This design was run with a modified .lib file in place of the original IHP SG13G2 PDK's. Gate delays, capacitances and power were changed (see the excerpt below), so these are not the results of the original IHP SG13G2. The PDK's .lef, .gds and wire RC files are unchanged.

<file path="config.mk">
export PLATFORM = ihp-sg13g2
export DESIGN_NAME = instr_mem_loader
export DESIGN_NICKNAME = d
export VERILOG_FILES = /design/src/rtl/instr_mem_loader.sv
export SDC_FILE = /design/constraint.sdc
export NUM_CORES = 1
export LEC_CHECK = 0
export CORE_MARGIN = 24
export CORE_UTILIZATION = 50
export DETAILED_ROUTE_END_ITERATION = 7
export DONT_BUFFER_PORTS = 1
export LIB_FILES = /design/modified/sg13g2_stdcell_typ_1p20V_25C.lib
export PLACE_DENSITY_LB_ADDON = 0.3
export SYNTH_ARGS = -nofsm -noshare
export SYNTH_HDL_FRONTEND = slang
export SYNTH_SLANG_ARGS = --single-unit
</file>
<file path="constraint.sdc">
create_clock -name clk -period 2 [get_ports clk]
set_input_delay 0.2 -clock clk [delete_from_list [all_inputs] [get_ports clk]]
set_output_delay 0.2 -clock clk [all_outputs]
set_load 0.05 [all_outputs]
</file>
<file path="src/rtl/instr_mem_loader.sv">
// Instruction memory for core_pipeline: programs are streamed in through a valid/ready
// load port, then served combinationally by pc. Optional INSTR_MEM_PARITY_EN adds per-word parity.
module instr_mem_loader #(
    parameter int unsigned       DATA_W   = 14,
    parameter int unsigned       ADDR_W   = 5,
    parameter int unsigned       DEPTH    = 32,
    parameter logic [DATA_W-1:0] NOP_WORD = '0
) (
    input  logic              clk,
    input  logic              rst,
    input  logic [ADDR_W-1:0] pc,
    output logic [DATA_W-1:0] instraction,
    input  logic              load_valid,
    output logic              load_ready,
    input  logic [DATA_W-1:0] load_data,
    input  logic              load_last,
    input  logic              reload,
`ifdef INSTR_MEM_PARITY_EN
    input  logic              load_par,
    output logic              parity_err,
`endif
    output logic              core_rst_n,
    output logic [ADDR_W:0]   words_loaded
);

    typedef enum logic {LOAD, RUN} state_t;

    state_t            state;
    logic [ADDR_W-1:0] wr_addr;
    logic [DATA_W-1:0] mem [DEPTH];
    logic              accept;
    logic              final_beat;

    assign load_ready  = (state == LOAD);
    assign accept      = load_valid && load_ready;
    assign final_beat  = load_last || (wr_addr == ADDR_W'(DEPTH - 1));
    assign instraction = (state == RUN) ? mem[pc] : NOP_WORD;

    // Storage is deliberately left out of reset so a partial program survives rst.
    always_ff @(posedge clk) begin
        if (accept) begin
            mem[wr_addr] <= load_data;
        end
    end

    always_ff @(posedge clk or negedge rst) begin
        if (!rst) begin
            state        <= LOAD;
            wr_addr      <= '0;
            words_loaded <= '0;
            core_rst_n   <= 1'b0;
        end else begin
            case (state)
                LOAD: begin
                    if (accept) begin
                        if (words_loaded != (ADDR_W + 1)'(DEPTH)) begin
                            words_loaded <= words_loaded + 1'b1;
                        end
                        if (final_beat) begin
                            state      <= RUN;
                            wr_addr    <= '0;
                            core_rst_n <= 1'b1;
                        end else begin
                            wr_addr <= wr_addr + 1'b1;
                        end
                    end
                end
                RUN: begin
                    if (reload) begin
                        state        <= LOAD;
                        wr_addr      <= '0;
                        words_loaded <= '0;
                        core_rst_n   <= 1'b0;
                    end
                end
                default: begin
                    state      <= LOAD;
                    core_rst_n <= 1'b0;
                end
            endcase
        end
    end

`ifdef INSTR_MEM_PARITY_EN
    logic par [DEPTH];

    always_ff @(posedge clk) begin
        if (accept) begin
            par[wr_addr] <= load_par;
        end
    end

    // Sticky error: only fetches made while running are judged.
    always_ff @(posedge clk or negedge rst) begin
        if (!rst) begin
            parity_err <= 1'b0;
        end else if (reload) begin
            parity_err <= 1'b0;
        end else if ((state == RUN) && (^{mem[pc], par[pc]})) begin
            parity_err <= 1'b1;
        end
    end
`endif

endmodule

</file>
<file path="ihp-sg13g2_excerpts/config.mk">
# Excerpt of ihp-sg13g2/config.mk
# The design's config.mk overrides what is set with ?=.
export DONT_USE_CELLS += \
sg13g2_lgcp_1 \
sg13g2_sighold \
sg13g2_slgcp_1 \
sg13g2_dfrbp_2
export IO_PLACER_V ?= Metal2
export IO_PLACER_H ?= Metal3
export MIN_ROUTING_LAYER    ?= Metal2
export MAX_ROUTING_LAYER    ?= Metal5
</file>
<file path="ihp-sg13g2_excerpts/tech.lef">
# Excerpt of ihp-sg13g2/lef/sg13g2_tech.lef
LAYER Metal2
  TYPE ROUTING ;
  DIRECTION VERTICAL ;
  PITCH 0.48 ;
  WIDTH 0.20 ;
END Metal2
LAYER Metal3
  TYPE ROUTING ;
  DIRECTION HORIZONTAL ;
  PITCH 0.42 ;
  WIDTH 0.20 ;
END Metal3
LAYER Metal4
  TYPE ROUTING ;
  DIRECTION VERTICAL ;
  PITCH 0.48 ;
  WIDTH 0.20 ;
END Metal4
LAYER Metal5
  TYPE ROUTING ;
  DIRECTION HORIZONTAL ;
  PITCH 0.42 ;
  WIDTH 0.20 ;
END Metal5
# Excerpt of ihp-sg13g2/lef/sg13g2_stdcell.lef
SITE CoreSite
  CLASS CORE ;
  SIZE 0.48 BY 3.78 ;
END CoreSite
</file>
<file path="ihp-sg13g2_excerpts/setRC.tcl">
# Excerpt of ihp-sg13g2/setRC.tcl
# kohm/um and pF/um, for estimates until the routed wires are extracted.
set_layer_rc -layer Metal2 -resistance 2.53519E-03 -capacitance 1.69121E-04
set_layer_rc -layer Metal3 -resistance 1.54329E-03 -capacitance 1.82832E-04
set_layer_rc -layer Metal4 -resistance 6.31424E-04 -capacitance 1.66454E-04
set_layer_rc -layer Metal5 -resistance 6.84051E-04 -capacitance 8.57431E-05
set_wire_rc -signal -resistance 2.07259E-03 -capacitance 1.73072E-04
set_wire_rc -clock -resistance 2.48603E-03 -capacitance 1.44812E-04
</file>
<file path="ihp-sg13g2_excerpts/modified/cells.lib">
/* Modified .lib (not the original IHP SG13G2 values) */
/* Excerpt of the modified library that the flow read. It holds, for a selection of cell families,
   the type with the most total area after synthesis of the first run. Some cells of the worst setup
   path after synthesis of the first run are included. Some of that path's arcs have their delay
   table, with only the index points near the path's slews and loads. Of an arc's conditions, only
   those that set its delay on the path are kept. Further tables are examples, with their first few
   index points only. Other cells, attributes and tables are omitted. */
/* /design/modified/sg13g2_stdcell_typ_1p20V_25C.lib (modified) */
library (sg13g2_stdcell_typ_1p20V_25C) {
  delay_model : table_lookup;
  capacitive_load_unit (1,pf);
  leakage_power_unit : "1pW";
  time_unit : "1ns";
  voltage_unit : "1V";
  nom_voltage : 1.2;
  power_lut_template (POWER_7x7ds1) {
    variable_1 : input_transition_time;
    variable_2 : total_output_net_capacitance;
  }
  lu_table_template (TIMING_DELAY_7x7ds1) {
    variable_1 : input_net_transition;
    variable_2 : total_output_net_capacitance;
  }
  power_lut_template (passive_POWER_7x1ds1) {
    variable_1 : input_transition_time;
  }
  cell (sg13g2_a21oi_1) {
    area : 9.072;
    cell_leakage_power : 220.941;
    pin (Y) {
      direction : "output";
      function : "!((A1*A2)+B1)";
      max_capacitance : 0.3;
    }
    pin (A1) {
      direction : "input";
      capacitance : 0.00265225;
      rise_capacitance : 0.00262761;
      fall_capacitance : 0.00267689;
    }
    pin (A2) {
      direction : "input";
      capacitance : 0.00268355;
      rise_capacitance : 0.00272432;
      fall_capacitance : 0.00264278;
    }
    pin (B1) {
      direction : "input";
      capacitance : 0.0025329;
      rise_capacitance : 0.00259494;
      fall_capacitance : 0.00247086;
    }
  }
  cell (sg13g2_a221oi_1) {
    area : 14.5152;
    pin (Y) {
      direction : "output";
      function : "!((A1*A2)+(B1*B2)+C1)";
      max_capacitance : 0.3;
      timing () {
        related_pin : "B1";
        timing_sense : negative_unate;
        timing_type : combinational;
        when : "(A1 * !A2 * B2 * !C1)";
        cell_rise (TIMING_DELAY_7x7ds1) {
          index_1 ("0.0186, 0.0966");
          index_2 ("0.039, 0.0648, 0.108");
          values ( \
            "0.268948, 0.409786, 0.645389", \
            "0.287743, 0.428964, 0.664764" \
          );
        }
      }
    }
    pin (A1) {
      direction : "input";
      capacitance : 0.00261056;
      rise_capacitance : 0.0025883;
      fall_capacitance : 0.00263283;
    }
    pin (A2) {
      direction : "input";
      capacitance : 0.00264217;
      rise_capacitance : 0.00268467;
      fall_capacitance : 0.00259969;
    }
    pin (B1) {
      direction : "input";
      capacitance : 0.00257359;
      rise_capacitance : 0.00256626;
      fall_capacitance : 0.00258091;
    }
    pin (B2) {
      direction : "input";
      capacitance : 0.00265812;
      rise_capacitance : 0.00271502;
      fall_capacitance : 0.00260123;
    }
    pin (C1) {
      direction : "input";
      capacitance : 0.00251319;
      rise_capacitance : 0.00258137;
      fall_capacitance : 0.00244502;
    }
  }
  cell (sg13g2_and2_1) {
    area : 9.072;
    cell_leakage_power : 148.619;
    pin (X) {
      direction : "output";
      function : "(A*B)";
      max_capacitance : 0.3;
      timing () {
        related_pin : "A";
        timing_sense : positive_unate;
        timing_type : combinational;
        cell_rise (TIMING_DELAY_7x7ds1) {
          index_1 ("0.0186, 0.0966");
          index_2 ("0.001, 0.0234, 0.039");
          values ( \
            "0.0430934, 0.0878033, 0.11621", \
            "0.0640167, 0.109359, 0.137717" \
          );
        }
      }
    }
    pin (A) {
      direction : "input";
      capacitance : 0.00294937;
      rise_capacitance : 0.00295147;
      fall_capacitance : 0.00294726;
    }
    pin (B) {
      direction : "input";
      capacitance : 0.0029419;
      rise_capacitance : 0.00300382;
      fall_capacitance : 0.00287998;
    }
  }
  cell (sg13g2_buf_1) {
    area : 7.2576;
    cell_leakage_power : 151.134;
    pin (X) {
      direction : "output";
      function : "A";
      max_capacitance : 0.3;
      internal_power () {
        related_pin : "A";
        rise_power (POWER_7x7ds1) {
          index_1 ("0.0186, 0.0966, 0.174");
          index_2 ("0.001, 0.0234");
          values ( \
            "0.00377152, 0.00404212", \
            "0.00359241, 0.00381421", \
            "0.00361749, 0.0037802" \
          );
        }
      }
    }
    pin (A) {
      direction : "input";
      capacitance : 0.00287451;
      rise_capacitance : 0.00291177;
      fall_capacitance : 0.00283724;
    }
  }
  cell (sg13g2_buf_2) {
    area : 9.072;
    pin (X) {
      direction : "output";
      function : "A";
      max_capacitance : 0.6;
      timing () {
        related_pin : "A";
        timing_sense : positive_unate;
        timing_type : combinational;
        cell_rise (TIMING_DELAY_7x7ds1) {
          index_1 ("0.0186, 0.0966");
          index_2 ("0.001, 0.0468, 0.078");
          values ( \
            "0.0364444, 0.0820313, 0.110479", \
            "0.0607805, 0.10707, 0.135486" \
          );
        }
      }
    }
    pin (A) {
      direction : "input";
      capacitance : 0.00332646;
      rise_capacitance : 0.00338201;
      fall_capacitance : 0.00327091;
    }
  }
  cell (sg13g2_dfrbpq_1) {
    area : 48.9888;
    cell_leakage_power : 627.935;
    pin (Q) {
      direction : "output";
      function : "IQ";
      max_capacitance : 0.3;
      timing () {
        related_pin : "CLK";
        timing_sense : non_unate;
        timing_type : rising_edge;
        cell_rise (TIMING_DELAY_7x7ds1) {
          index_1 ("0.0186, 0.0966");
          index_2 ("0.001, 0.0234, 0.039");
          values ( \
            "0.0969134, 0.137365, 0.164221", \
            "0.120207, 0.161015, 0.187943" \
          );
        }
      }
    }
    pin (CLK) {
      direction : "input";
      capacitance : 0.00227114;
      rise_capacitance : 0.00243487;
      fall_capacitance : 0.00208012;
      internal_power () {
        rise_power (passive_POWER_7x1ds1) {
          index_1 ("0.0186, 0.0966");
          values ( \
            "0.00651761, 0.00628969" \
          );
        }
      }
    }
    pin (D) {
      direction : "input";
      capacitance : 0.00116409;
      rise_capacitance : 0.00115581;
      fall_capacitance : 0.00117237;
    }
    pin (RESET_B) {
      direction : "input";
      capacitance : 0.00417106;
      rise_capacitance : 0.0041792;
      fall_capacitance : 0.00416427;
    }
    ff (IQ,IQN) {
      clear : "RESET_B'";
      clocked_on : "CLK";
      next_state : "D";
    }
  }
  cell (sg13g2_inv_1) {
    area : 5.4432;
    cell_leakage_power : 131.677;
    pin (Y) {
      direction : "output";
      function : "!(A)";
      max_capacitance : 0.3;
      timing () {
        related_pin : "A";
        timing_sense : negative_unate;
        timing_type : combinational;
        cell_fall (TIMING_DELAY_7x7ds1) {
          index_1 ("0.0186, 0.0966");
          index_2 ("0.001, 0.0234");
          values ( \
            "0.0119303, 0.0432889", \
            "0.0238105, 0.07071" \
          );
        }
      }
    }
    pin (A) {
      direction : "input";
      capacitance : 0.00263805;
      rise_capacitance : 0.00268566;
      fall_capacitance : 0.00259045;
    }
  }
  cell (sg13g2_mux2_1) {
    area : 18.144;
    cell_leakage_power : 546.873;
    pin (X) {
      direction : "output";
      function : "(!S*A0)+(S*A1)";
      max_capacitance : 0.3;
      internal_power () {
        related_pin : "S";
        rise_power (POWER_7x7ds1) {
          index_1 ("0.0186, 0.0966");
          index_2 ("0.001, 0.0234, 0.039");
          values ( \
            "0.00816909, 0.00851163, 0.00853638", \
            "0.00808689, 0.00841206, 0.00846462" \
          );
        }
      }
    }
    pin (A0) {
      direction : "input";
      capacitance : 0.00230786;
      rise_capacitance : 0.0023431;
      fall_capacitance : 0.00227261;
    }
    pin (A1) {
      direction : "input";
      capacitance : 0.00239423;
      rise_capacitance : 0.00242933;
      fall_capacitance : 0.00235913;
    }
    pin (S) {
      direction : "input";
      capacitance : 0.00419176;
      rise_capacitance : 0.00423017;
      fall_capacitance : 0.00415334;
    }
  }
  cell (sg13g2_mux4_1) {
    area : 38.1024;
    pin (X) {
      direction : "output";
      function : "(A0*(!S0*!S1))+(A1*(S0*!S1))+(A2*(!S0*S1))+(A3*(S0*S1))";
      max_capacitance : 0.3;
      timing () {
        related_pin : "A0";
        timing_sense : positive_unate;
        timing_type : combinational;
        cell_rise (TIMING_DELAY_7x7ds1) {
          index_1 ("0.0186, 0.0966");
          index_2 ("0.001, 0.0234");
          values ( \
            "0.10587, 0.167225", \
            "0.131243, 0.192703" \
          );
        }
      }
    }
    pin (A0) {
      direction : "input";
      capacitance : 0.00230939;
      rise_capacitance : 0.00234548;
      fall_capacitance : 0.0022733;
    }
    pin (A1) {
      direction : "input";
      capacitance : 0.00229058;
      rise_capacitance : 0.00232446;
      fall_capacitance : 0.00225672;
    }
    pin (A2) {
      direction : "input";
      capacitance : 0.00230827;
      rise_capacitance : 0.00234292;
      fall_capacitance : 0.00227362;
    }
    pin (A3) {
      direction : "input";
      capacitance : 0.00235953;
      rise_capacitance : 0.00239321;
      fall_capacitance : 0.00232584;
    }
    pin (S0) {
      direction : "input";
      capacitance : 0.00684649;
      rise_capacitance : 0.00815945;
      fall_capacitance : 0.00553353;
    }
    pin (S1) {
      direction : "input";
      capacitance : 0.00416498;
      rise_capacitance : 0.00421084;
      fall_capacitance : 0.00411912;
    }
  }
  cell (sg13g2_nand2b_1) {
    area : 9.072;
    cell_leakage_power : 142.766;
    pin (Y) {
      direction : "output";
      function : "!(!A_N*B)";
      max_capacitance : 0.3;
      timing () {
        related_pin : "A_N";
        timing_sense : positive_unate;
        timing_type : combinational;
        cell_rise (TIMING_DELAY_7x7ds1) {
          index_1 ("0.0186, 0.0966");
          index_2 ("0.001, 0.0234, 0.039");
          values ( \
            "0.0494854, 0.111685, 0.15303", \
            "0.081169, 0.143911, 0.185433" \
          );
        }
      }
    }
    pin (A_N) {
      direction : "input";
      capacitance : 0.00208523;
      rise_capacitance : 0.00211305;
      fall_capacitance : 0.0020574;
    }
    pin (B) {
      direction : "input";
      capacitance : 0.00281359;
      rise_capacitance : 0.00292365;
      fall_capacitance : 0.00270355;
    }
  }
  cell (sg13g2_nor2_1) {
    area : 7.2576;
    cell_leakage_power : 120.239;
    pin (Y) {
      direction : "output";
      function : "!(A+B)";
      max_capacitance : 0.3;
      timing () {
        related_pin : "A";
        timing_sense : negative_unate;
        timing_type : combinational;
        cell_rise (TIMING_DELAY_7x7ds1) {
          index_1 ("0.0186, 0.0966");
          index_2 ("0.001, 0.0234");
          values ( \
            "0.0377531, 0.155625", \
            "0.0590495, 0.183636" \
          );
        }
      }
    }
    pin (A) {
      direction : "input";
      capacitance : 0.00273661;
      rise_capacitance : 0.00271096;
      fall_capacitance : 0.00276226;
    }
    pin (B) {
      direction : "input";
      capacitance : 0.00262715;
      rise_capacitance : 0.00269349;
      fall_capacitance : 0.00256081;
    }
  }
  cell (sg13g2_o21ai_1) {
    area : 9.072;
    cell_leakage_power : 274.809;
    pin (Y) {
      direction : "output";
      function : "!((A1+A2)*B1)";
      max_capacitance : 0.3;
      timing () {
        related_pin : "A1";
        timing_sense : negative_unate;
        timing_type : combinational;
        cell_rise (TIMING_DELAY_7x7ds1) {
          index_1 ("0.0186, 0.0966");
          index_2 ("0.001, 0.0234, 0.039");
          values ( \
            "0.0588205, 0.196792, 0.291266", \
            "0.0839065, 0.225308, 0.320031" \
          );
        }
      }
    }
    pin (A1) {
      direction : "input";
      capacitance : 0.00293325;
      rise_capacitance : 0.00301384;
      fall_capacitance : 0.00285266;
    }
    pin (A2) {
      direction : "input";
      capacitance : 0.00290632;
      rise_capacitance : 0.00306896;
      fall_capacitance : 0.00274368;
    }
    pin (B1) {
      direction : "input";
      capacitance : 0.00279238;
      rise_capacitance : 0.00287067;
      fall_capacitance : 0.00271409;
    }
  }
  cell (sg13g2_or2_1) {
    area : 9.072;
    cell_leakage_power : 199.917;
    pin (X) {
      direction : "output";
      function : "(A+B)";
      max_capacitance : 0.3;
      timing () {
        related_pin : "A";
        timing_sense : positive_unate;
        timing_type : combinational;
        cell_rise (TIMING_DELAY_7x7ds1) {
          index_1 ("0.0186, 0.0966");
          index_2 ("0.001, 0.0234");
          values ( \
            "0.0315654, 0.068511", \
            "0.052377, 0.0896157" \
          );
        }
      }
    }
    pin (A) {
      direction : "input";
      capacitance : 0.00251812;
      rise_capacitance : 0.00250849;
      fall_capacitance : 0.00252775;
    }
    pin (B) {
      direction : "input";
      capacitance : 0.00234306;
      rise_capacitance : 0.00239594;
      fall_capacitance : 0.00229018;
    }
  }
  cell (sg13g2_tiehi) {
    area : 7.2576;
    cell_leakage_power : 80.7119;
    pin (L_HI) {
      direction : "output";
      function : "1";
    }
  }
  cell (sg13g2_xnor2_1) {
    area : 14.5152;
    cell_leakage_power : 352.528;
    pin (Y) {
      direction : "output";
      function : "!(A^B)";
      max_capacitance : 0.3;
      timing () {
        related_pin : "A";
        timing_sense : non_unate;
        timing_type : combinational;
        cell_rise (TIMING_DELAY_7x7ds1) {
          index_1 ("0.0186, 0.0966, 0.174");
          index_2 ("0.001, 0.0234, 0.039");
          values ( \
            "0.0364454, 0.124898, 0.185152", \
            "0.0548983, 0.146451, 0.206949", \
            "0.0663616, 0.165066, 0.226087" \
          );
        }
      }
    }
    pin (A) {
      direction : "input";
      capacitance : 0.00460987;
      rise_capacitance : 0.00463708;
      fall_capacitance : 0.00458265;
    }
    pin (B) {
      direction : "input";
      capacitance : 0.00417241;
      rise_capacitance : 0.00418988;
      fall_capacitance : 0.00415495;
    }
  }
}
</file>
(results with the modified .lib)
* After elaboration in Yosys (flattened, before gate mapping)
Memories as Yosys holds them, arrays and structs flattened. Index checks and enable logic that the tools add are counted. Widths: inputs -> output; s select.
Storage, ports and cells: bits in registers 13, RAM bits 448, input port bits 24, output and inout bits 22, word-level logic and storage cells 38, memories 1
Memory list:
- mem | words 32, width 14, read ports 1, clocked after memory_dff 0, write ports 1, RTL line 30 | logic [DATA_W-1:0] mem [DEPTH];
Operators by class: $add $sub $neg 2, equal/unequal tests 6, muxes and demuxes 19, bitwise operators 1, reductions and logical operators 5
Operators with widths (count):
- $mux 6 | 3
- $mux 5 | 3
- $mux 14 | 1
- $pmux 6 s2 | 1
- $pmux 5 s2 | 1
- $mux 1 | 8
- $add 6x1->6 const B | 1
- $ne 2x1->1 const B | 3
- $ne 6x6->1 const B | 1
- $reduce_and 3->1 | 2
- $add 5x1->5 const B | 1
- $eq 5x5->1 const B | 1
- $pmux 1 s2 | 2
- $ne 2x2->1 const B | 1
- $reduce_and 2->1 | 1
- $logic_and 1x1->1 | 1
- $logic_or 1x1->1 | 1
- $not 1->1 | 1

* Longest topological paths before layout
Gate-level depths: netlist of the first run.
word-level depth 5, depth in mapped cells 10, mapped depth without buffers 5

* Worst setup path before layout of the first run
No wires, ideal clock.
path type input to output, from in pc[2], to out instraction[5], arrival time 1.036 ns, setup slack 0.764 ns, stages 7, path through buf_2 -> buf_4 -> buf_2 -> mux4_1 -> mux4_1 -> inv_1 -> a221oi_1
On the way: word-level cells in the longest chain between the ends 2
Ends and longest elaborated chain:
- from (decl) | RTL line 11 | input logic [ADDR_W-1:0] pc,
- $mem_v2 32x14
- $mux 14 | RTL line 37 | assign instraction = (state == RUN) ? mem[pc] : NOP_WORD;
- to (decl) | RTL line 12 | output logic [DATA_W-1:0] instraction,
Every way passes these cells.

* Worst setup path after layout of the first run
from reg state, to out instraction[13]
On the way: word-level cells in the longest chain between the ends 1
Ends and longest elaborated chain:
- from (decl) | RTL line 28 | state_t state;
- from (signal assigned) | RTL line 48 | state <= LOAD;
- from (signal assigned) | RTL line 60 | state <= RUN;
- from (signal assigned) | RTL line 70 | state <= LOAD;
- $mux 14 | RTL line 37
Every way passes these cells.

* Use of the excerpt's cells after synthesis of the first run
Cells by type:
- dfrbpq_1 | count 461, area of all instances 22583.8 um^2
- mux2_1 | count 485, area of all instances 8799.8 um^2
- mux4_1 | count 106, area of all instances 4038.9 um^2
- buf_1 | count 80, area of all instances 580.6 um^2
- buf_2 | count 59, area of all instances 535.2 um^2
- nor2_1 | count 52, area of all instances 377.4 um^2
- o21ai_1 | count 41, area of all instances 372.0 um^2
- nand2b_1 | count 31, area of all instances 281.2 um^2
- a21oi_1 | count 21, area of all instances 190.5 um^2
- a221oi_1 | count 9, area of all instances 130.6 um^2
- and2_1 | count 9, area of all instances 81.6 um^2
- inv_1 | count 9, area of all instances 49.0 um^2
- or2_1 | count 2, area of all instances 18.1 um^2
- xnor2_1 | count 1, area of all instances 14.5 um^2
- tiehi | count 1, area of all instances 7.3 um^2
- other types (21) | count 131, area of all instances 1788.8 um^2
- all cells | count 1498, area of all instances 39849.5 um^2

* Worst setup path after synthesis of the first run, arc by arc
No wires, ideal clock.
Start of the path: path type input to output, input arrival 0.2000 ns
Arcs:
- buf_2 | timing arc A to X, edges rise to rise, slew at the input 0.0000 ns, fanout 4, load 0.0156 pF, cell delay 0.0452 ns
- buf_4 | timing arc A to X, edges rise to rise, slew at the input 0.0278 ns, fanout 10, load 0.0688 pF, cell delay 0.0853 ns
- buf_2 | timing arc A to X, edges rise to rise, slew at the input 0.0543 ns, fanout 10, load 0.0776 pF, cell delay 0.1216 ns
- mux4_1 | timing arc S0 to X, edges rise to rise, slew at the input 0.1082 ns, fanout 1, load 0.0024 pF, cell delay 0.1292 ns
- mux4_1 | timing arc A0 to X, edges rise to rise, slew at the input 0.0258 ns, fanout 1, load 0.0027 pF, cell delay 0.1128 ns
- inv_1 | timing arc A to Y, edges rise to fall, slew at the input 0.0263 ns, fanout 1, load 0.0026 pF, cell delay 0.0154 ns
- a221oi_1 | timing arc B1 to Y, edges fall to rise, slew at the input 0.0098 ns, fanout 1, load 0.0500 pF, cell delay 0.3269 ns
At the end point: arrival time 1.0364 ns, data required time 1.8000 ns, setup slack 0.7636 ns

(results with the modified .lib)
==> impl_metrics.json, run 1 <==
{
  "power_leakage_nw": 3440,
  "violations": "max-fanout violations",
  "routed_wirelength_um": 73300,
  "cts_tree": "done",
  "clock_latency_ns": 0.23,
  "final_common_cell": "mux2_1",
  "p_int_w": 0.0125,
  "drv_slew": 0,
  "drc": 0,
  "clock_sinks": 461,
  "fin_crit_sh_pct": 75.6,
  "firstDrtPassIters": 4,
  "coreArea_sq_um": 78900,
  "grt_max_degree": 113,
  "cts-buffers-inserted": 75,
  "antenna_found_initial": 1,
  "power_w": 0.0163,
  "viasPerCell": 6.36,
  "final_nets": 1954,
  "syn2layout_area_growth_pct": 14.3,
  "htreeDepth": 4,
  "ys_seq_area_share_pct": 56.7,
  "grt_overflow": 0,
  "die-area_sq_um": 109000,
  "cts_resized": 0,
  "die_w_um": 330,
  "drv_fanout": 2,
  "p_sw_share_pct": 23.2,
  "synth.avg_cell_area_sq_um": 26.6,
  "max_freq_mhz": 662,
  "p_per_area_nw_per_um2": 359,
  "clockPowerShare_pct": 41.9,
  "ys_ff_latch": 461,
  "worst_slew_pin_slew_ns": 0.619,
  "wl_metal2_um": 38200,
  "start_util_pct": 50.5,
  "ir_worst_vdd_v": 0.00886,
  "grt_pass1_wl_um": 108000,
  "clock-root-buffer": "buf_16",
  "clk_path_buf_depth": 3,
  "yosys_warnings": 1,
  "vias": 12313,
  "post-route-min-period_ns": 1.51,
  "stdcell_area_sq_um": 45600,
  "tap_cells": 0,
  "dpl-instance-area_sq_um": 41600,
  "p_comb_share_pct": 7.2,
  "grt_pass1_vias": 13464,
  "drive_gt1_share_pct": 5.12,
  "hpwl_um": 49300,
  "track_usage_pct": 8.81,
  "p_sw_w": 0.00380,
  "worstPathRequired_ns": 1.80,
  "slew_headroom_pct": 75.3,
  "critPathKind": "reg -> out",
  "drt_first_iter_violations": 476,
  "cp-end-kind": "primary output",
  "io_pins": 46,
  "dp.cells": 1835,
  "wl_metal3_um": 33900,
  "clkTransAtPathRegs_ns": 0.01,
  "pwr-share-seq_pct": 50.9,
  "cp_max_fo": 8,
  "mostFrequentLayoutCells": "485 x mux2_1, 461 x dfrbpq_1, 448 x tiehi",
  "synthCells": 1498,
  "stdcell_count": 1935,
  "arrival_ns": 1.31,
  "hold_viol": 0,
  "die_h_um": 330,
  "gp_congestion": 0.483,
  "ant_nets": 0,
  "rows": 74,
  "synth_cell_types": 36,
  "final-setup-viol-count": 0,
  "max_cap_viol_count": 0,
  "wl_metal4_um": 1100,
  "io_buffers": 0,
  "grt_setup_unrepaired": "false",
  "start_kind": "flop",
  "final_util_pct": 57.7,
  "antenna_cells": 0,
  "status": "finished, violations left",
  "tns_ns": 0,
  "min-delay-path-class": "in -> reg",
  "finClkSkew_ns": 0.0222,
  "drt-wirelength-per-cell_um": 37.9,
  "synth_area_sq_um": 39800
}
==> state kept, by name, indices dropped and copies added (netlist names) <==
register / cells
words_loaded: 6
core_rst_n: 1
mem: 448
wr_addr: 5
state: 1
==> path summary, 6_finish.rpt <==
path	start	end	slack, ns	depth (start not counted)
max	state	instraction[13]	0.49	7
min	load_data[8]	mem[25][8]	0.07	1
max reg2reg	wr_addr[2]	mem[23][0]	0.64	6
min reg2reg	mem[13][9]	mem[13][9]	0.20	1
max in group asynchronous	rst	words_loaded[5]	1.53	2
min in group asynchronous	rst	words_loaded[3]	0.39	2
==> synth_stat cells, drive strengths merged <==
cell type  instances  area, sq um
nor4               1         10.9
nand3             10         90.7
nand2             25          192
inv                9         49.0
a22oi              5         54.2
nor3              15          151
xnor2              1         14.5
nand4              1         10.9
and4               3         43.5
and2               9         81.6
or3                1         12.7
nand2b            32          296
a21o               3         38.1
nor2              57          432
buf              183         2040
xor2               1         14.5
mux2             485         8800
a221oi             9          131
a21oi             21          191
dfrbpq           461        22600
and3               1         12.7
nor2b              9         92.5
o21ai             41          372
or2                2         18.1
mux4             106         4040
nand3b             6         76.2
tiehi              1         7.26
==> what timing repair did <==
| action | 4_1_cts | 5_1_grt |
|---|---|---|
| endpoints found under the setup margin | 0 | 0 |
| hold buffers | 11 | 5 |
| setup buffers | 0 | 0 |
| endpoints found under the hold margin | 35 | 17 |
==> worst max-delay path: stages (launching register included) <==
cell and delay [ns]:
dfrbpq_1 0.12, buf_1 0.10, buf_1 0.10, nand2_1 0.18, nor2_1 0.10, a21oi_1 0.08
a221oi_1 0.23, buf_1 0.17
==> metrics by stage <==
step | setup WS [ns] | hold slack, ns
floorplan | 0.764 | 0.193
global placement | 0.595 | 0.199
detailed placement | 0.604 | 0.200
CTS | 0.421 | 0.000485
global route | 0.328 | 0.000451
finish | 0.489 | 0.0721
==> kinds of logic (layout without fill, tap and decap cells) <==
group	after synthesis	count (layout)	synth area share, %
multiplexers	591	591	32.2
flip-flops	461	461	56.7
buffers and inverters	192	182	5.23
AND/OR/NAND/NOR	172	172	3.82
AO/OA/AOI/OAI	79	79	1.97
XOR/XNOR	2	2	0.0729
other	1	448	0.0182
==> power by group through the flow <==
stage          registers (W)  clock network (W)  logic (W)
6_report             0.00832            0.00684    0.00118
5_1_grt              0.00838            0.00722    0.00131
4_1_cts              0.00833            0.00689    0.00117
3_5_place_dp         0.00836                  0    0.00114
3_3_place_gp         0.00834                  0    0.00112
2_1_floorplan        0.00821                  0    0.00111
==> per-layer routing <==
metal   GRT usage (%)  vias to the layer above  share of wire, %
Metal1              -                     6289                 -
Metal2           21.0                     5887                52
Metal3           14.9                      129                46
Metal4              0                        8               1.5
Metal5              0                        -             0.068
==> area by class of cell <==
type                       count  area (sq um)
inverter                       9          49.0
multi-input combinational    844         15200
clock inverter                 1          7.26
sequential                   461         22600
fill                        3785         33400
tie                          448          3250
timing repair buffer          91           811
clock buffer                  81          3670
No activity file was read; power rests on OpenSTA's default activity.
==> run 2, diff against run 1 <==
==> constraint.sdc (replaced) <==
create_clock -name clk -period 1.6 [get_ports clk]
set_input_delay 0.16 -clock clk [delete_from_list [all_inputs] [get_ports clk]]
set_output_delay 0.16 -clock clk [all_outputs]
set_load 0.05 [all_outputs]
(results with the modified .lib)
==> run 2 against run 1 <==
- the flow still finishes with violations (max-fanout violations)
- die area is the same
- combinational power grew 21%
- critical path depth shrank 1
- power grew 24%
- routed wire length shrank 2.4%
- global-route usage shrank 0.24 points
- setup slack lost 0.25 ns
- clock power grew 25%
- hold slack lost 0.026 ns
- sequential power grew 25%
- non-clock buffer count shrank 1
==> impl_metrics.json, run 2 (same netlist as run 1, synthesis figures left out) <==
{
  "cp.depth": 6,
  "grt_use_metal4_pct": 0.0903,
  "status": "finished, violations left",
  "post-route-min-period_ns": 1.36,
  "drv_fanout": 1,
  "antenna_cells": 0,
  "start_kind": "flop",
  "max_cap_viol_count": 0,
  "rr_endpoint": "mem[20][9]",
  "pre_cts_ws_ns": 0.260,
  "drc": 0,
  "grt_max_degree": 113,
  "stdcell_area_sq_um": 45500,
  "cts_tree": "done",
  "vias": 12215,
  "power_w": 0.0204,
  "critical_path.max_stage_delay_ns": 0.23,
  "cp-end-kind": "primary output",
  "hpwl_um": 47800,
  "final-setup-viol-count": 0,
  "top_regs": "mem (448), words_loaded (6), wr_addr (5)",
  "tap_cells": 0,
  "gp_congestion": 0.460,
  "arrival_ns": 1.20,
  "dpl-instance-area_sq_um": 41800,
  "drv_slew": 0,
  "die_w_um": 330,
  "clock_sinks": 461,
  "viasPerCell": 6.32,
  "antenna_found_initial": 0,
  "mostFrequentLayoutCells": "485 x mux2_1, 461 x dfrbpq_1, 448 x tiehi",
  "start_util_pct": 50.5,
  "fin_crit_sh_pct": 85.1,
  "die_h_um": 330,
  "drt-wirelength-per-cell_um": 37.0,
  "io_buffers": 0,
  "worst_slew_pin_slew_ns": 0.390,
  "coreArea_sq_um": 78900,
  "crit_path_top_delay_cell": "a221oi_1",
  "stdcell_count": 1934,
  "ir_worst_vdd_v": 0.00842,
  "crit_start": "state",
  "grt_overflow": 0,
  "clkTransAtPathRegs_ns": 0.01,
  "min-delay-path-class": "in -> reg",
  "reg2reg_depth": 6,
  "slew_headroom_pct": 84.5,
  "final_common_cell": "mux2_1",
  "r2r_start": "state",
  "grt_setup_unrepaired": "false",
  "largest_register_ffs": 448,
  "drt_first_iter_violations": 491,
  "clk_path_buf_depth": 3,
  "firstDrtPassIters": 4,
  "cpLargestDelayFamily": "buffers and inverters",
  "violations": "max-fanout violations",
  "grt_pass1_vias": 13458,
  "htreeDepth": 4,
  "p_per_area_nw_per_um2": 447,
  "grt_pass1_wl_um": 106000,
  "worst_slack_ns": 0.239,
  "regMostFlops": "mem",
  "tns_ns": 0,
  "dp.cells": 1847,
  "clock-root-buffer": "buf_16",
  "clock_latency_ns": 0.21,
  "worstPathRequired_ns": 1.44,
  "use_metal2_pct": 20.4,
  "cpMostUsedCell": "buf_1",
  "path_cells": "buf_1, buf_1, and2_1, a21oi_1, a221oi_1, buf_1",
  "rows": 74,
  "cp-endpoint": "instraction[13]",
  "final_nets": 1953,
  "cts-buffers-inserted": 75,
  "max_freq_mhz": 735,
  "ant_nets": 0,
  "cp_max_fo": 8,
  "cts_resized": 0,
  "hold_viol": 0,
  "drive_gt1_share_pct": 5.84,
  "io_pins": 46,
  "syn2layout_area_growth_pct": 14.2,
  "reg2reg_slack_ns": 0.33,
  "routed_wirelength_um": 71500,
  "critPathKind": "reg -> out",
  "finClkSkew_ns": 0.00543,
  "power_leakage_nw": 3450,
  "gr-usage-metal3_pct": 14.4,
  "die-area_sq_um": 109000,
  "grt_busiest_layer": "Metal2",
  "path_buf_inv": 3,
  "track_usage_pct": 8.58
}
[run 2: per-layer routing]
metal | up-vias | part of all wire [%] | wire (um)
Metal5 | - | 0.0028 | 2
Metal2 | 5773 | 52 | 37100
Metal1 | 6294 | - | -
Metal4 | 2 | 2.1 | 1490
Metal3 | 146 | 46 | 33000
[run 2: area by class of cell]
type                            count  area (sq um)
Clock inverter                      1          7.26
Tie cell                          448          3250
Fill cell                        3741         33500
Multi-Input combinational cell    844         15200
Clock buffer                       81          3670
Inverter                            9          49.0
Sequential cell                   461         22600
Timing Repair Buffer               90           757
[run 2: report_power, final]
part	total, W	switching (W)	internal (W)
Sequential	0.0104	0.000436	0.00994
Clock	0.00855	0.00368	0.00487
Combinational	0.00143	0.000556	0.000871
Total	0.0204	0.00468	0.0157
[run 2: through the flow]
stage	utilization, %	hold WS [ns]
floorplan	-	0.193
global route	57.6	0.00275
detailed placement	52.9	0.200
finish	57.6	0.0464
global placement	52.9	0.193
CTS	57.6	0.000528
[run 2: what timing repair did]
item | in CTS | in global routing
setup endpoints to repair | 0 | 0
hold buffers | 3 | 0
hold endpoints to repair | 17 | 0
setup buffers | 0 | 0
[run 2: worst min path at each step]
stage	from	endpoint	slack, ns	depth (start not counted)
after CTS	load_data[9]	mem[26][9]	0.0005	1
after global placement	wr_addr[2]	wr_addr[2]	0.19	1
after global routing	load_data[2]	mem[13][2]	0.003	1
after floorplan	mem[4][12]	mem[4][12]	0.19	1
after detailed placement	mem[14][13]	mem[14][13]	0.20	1
final	load_data[11]	mem[20][11]	0.05	1
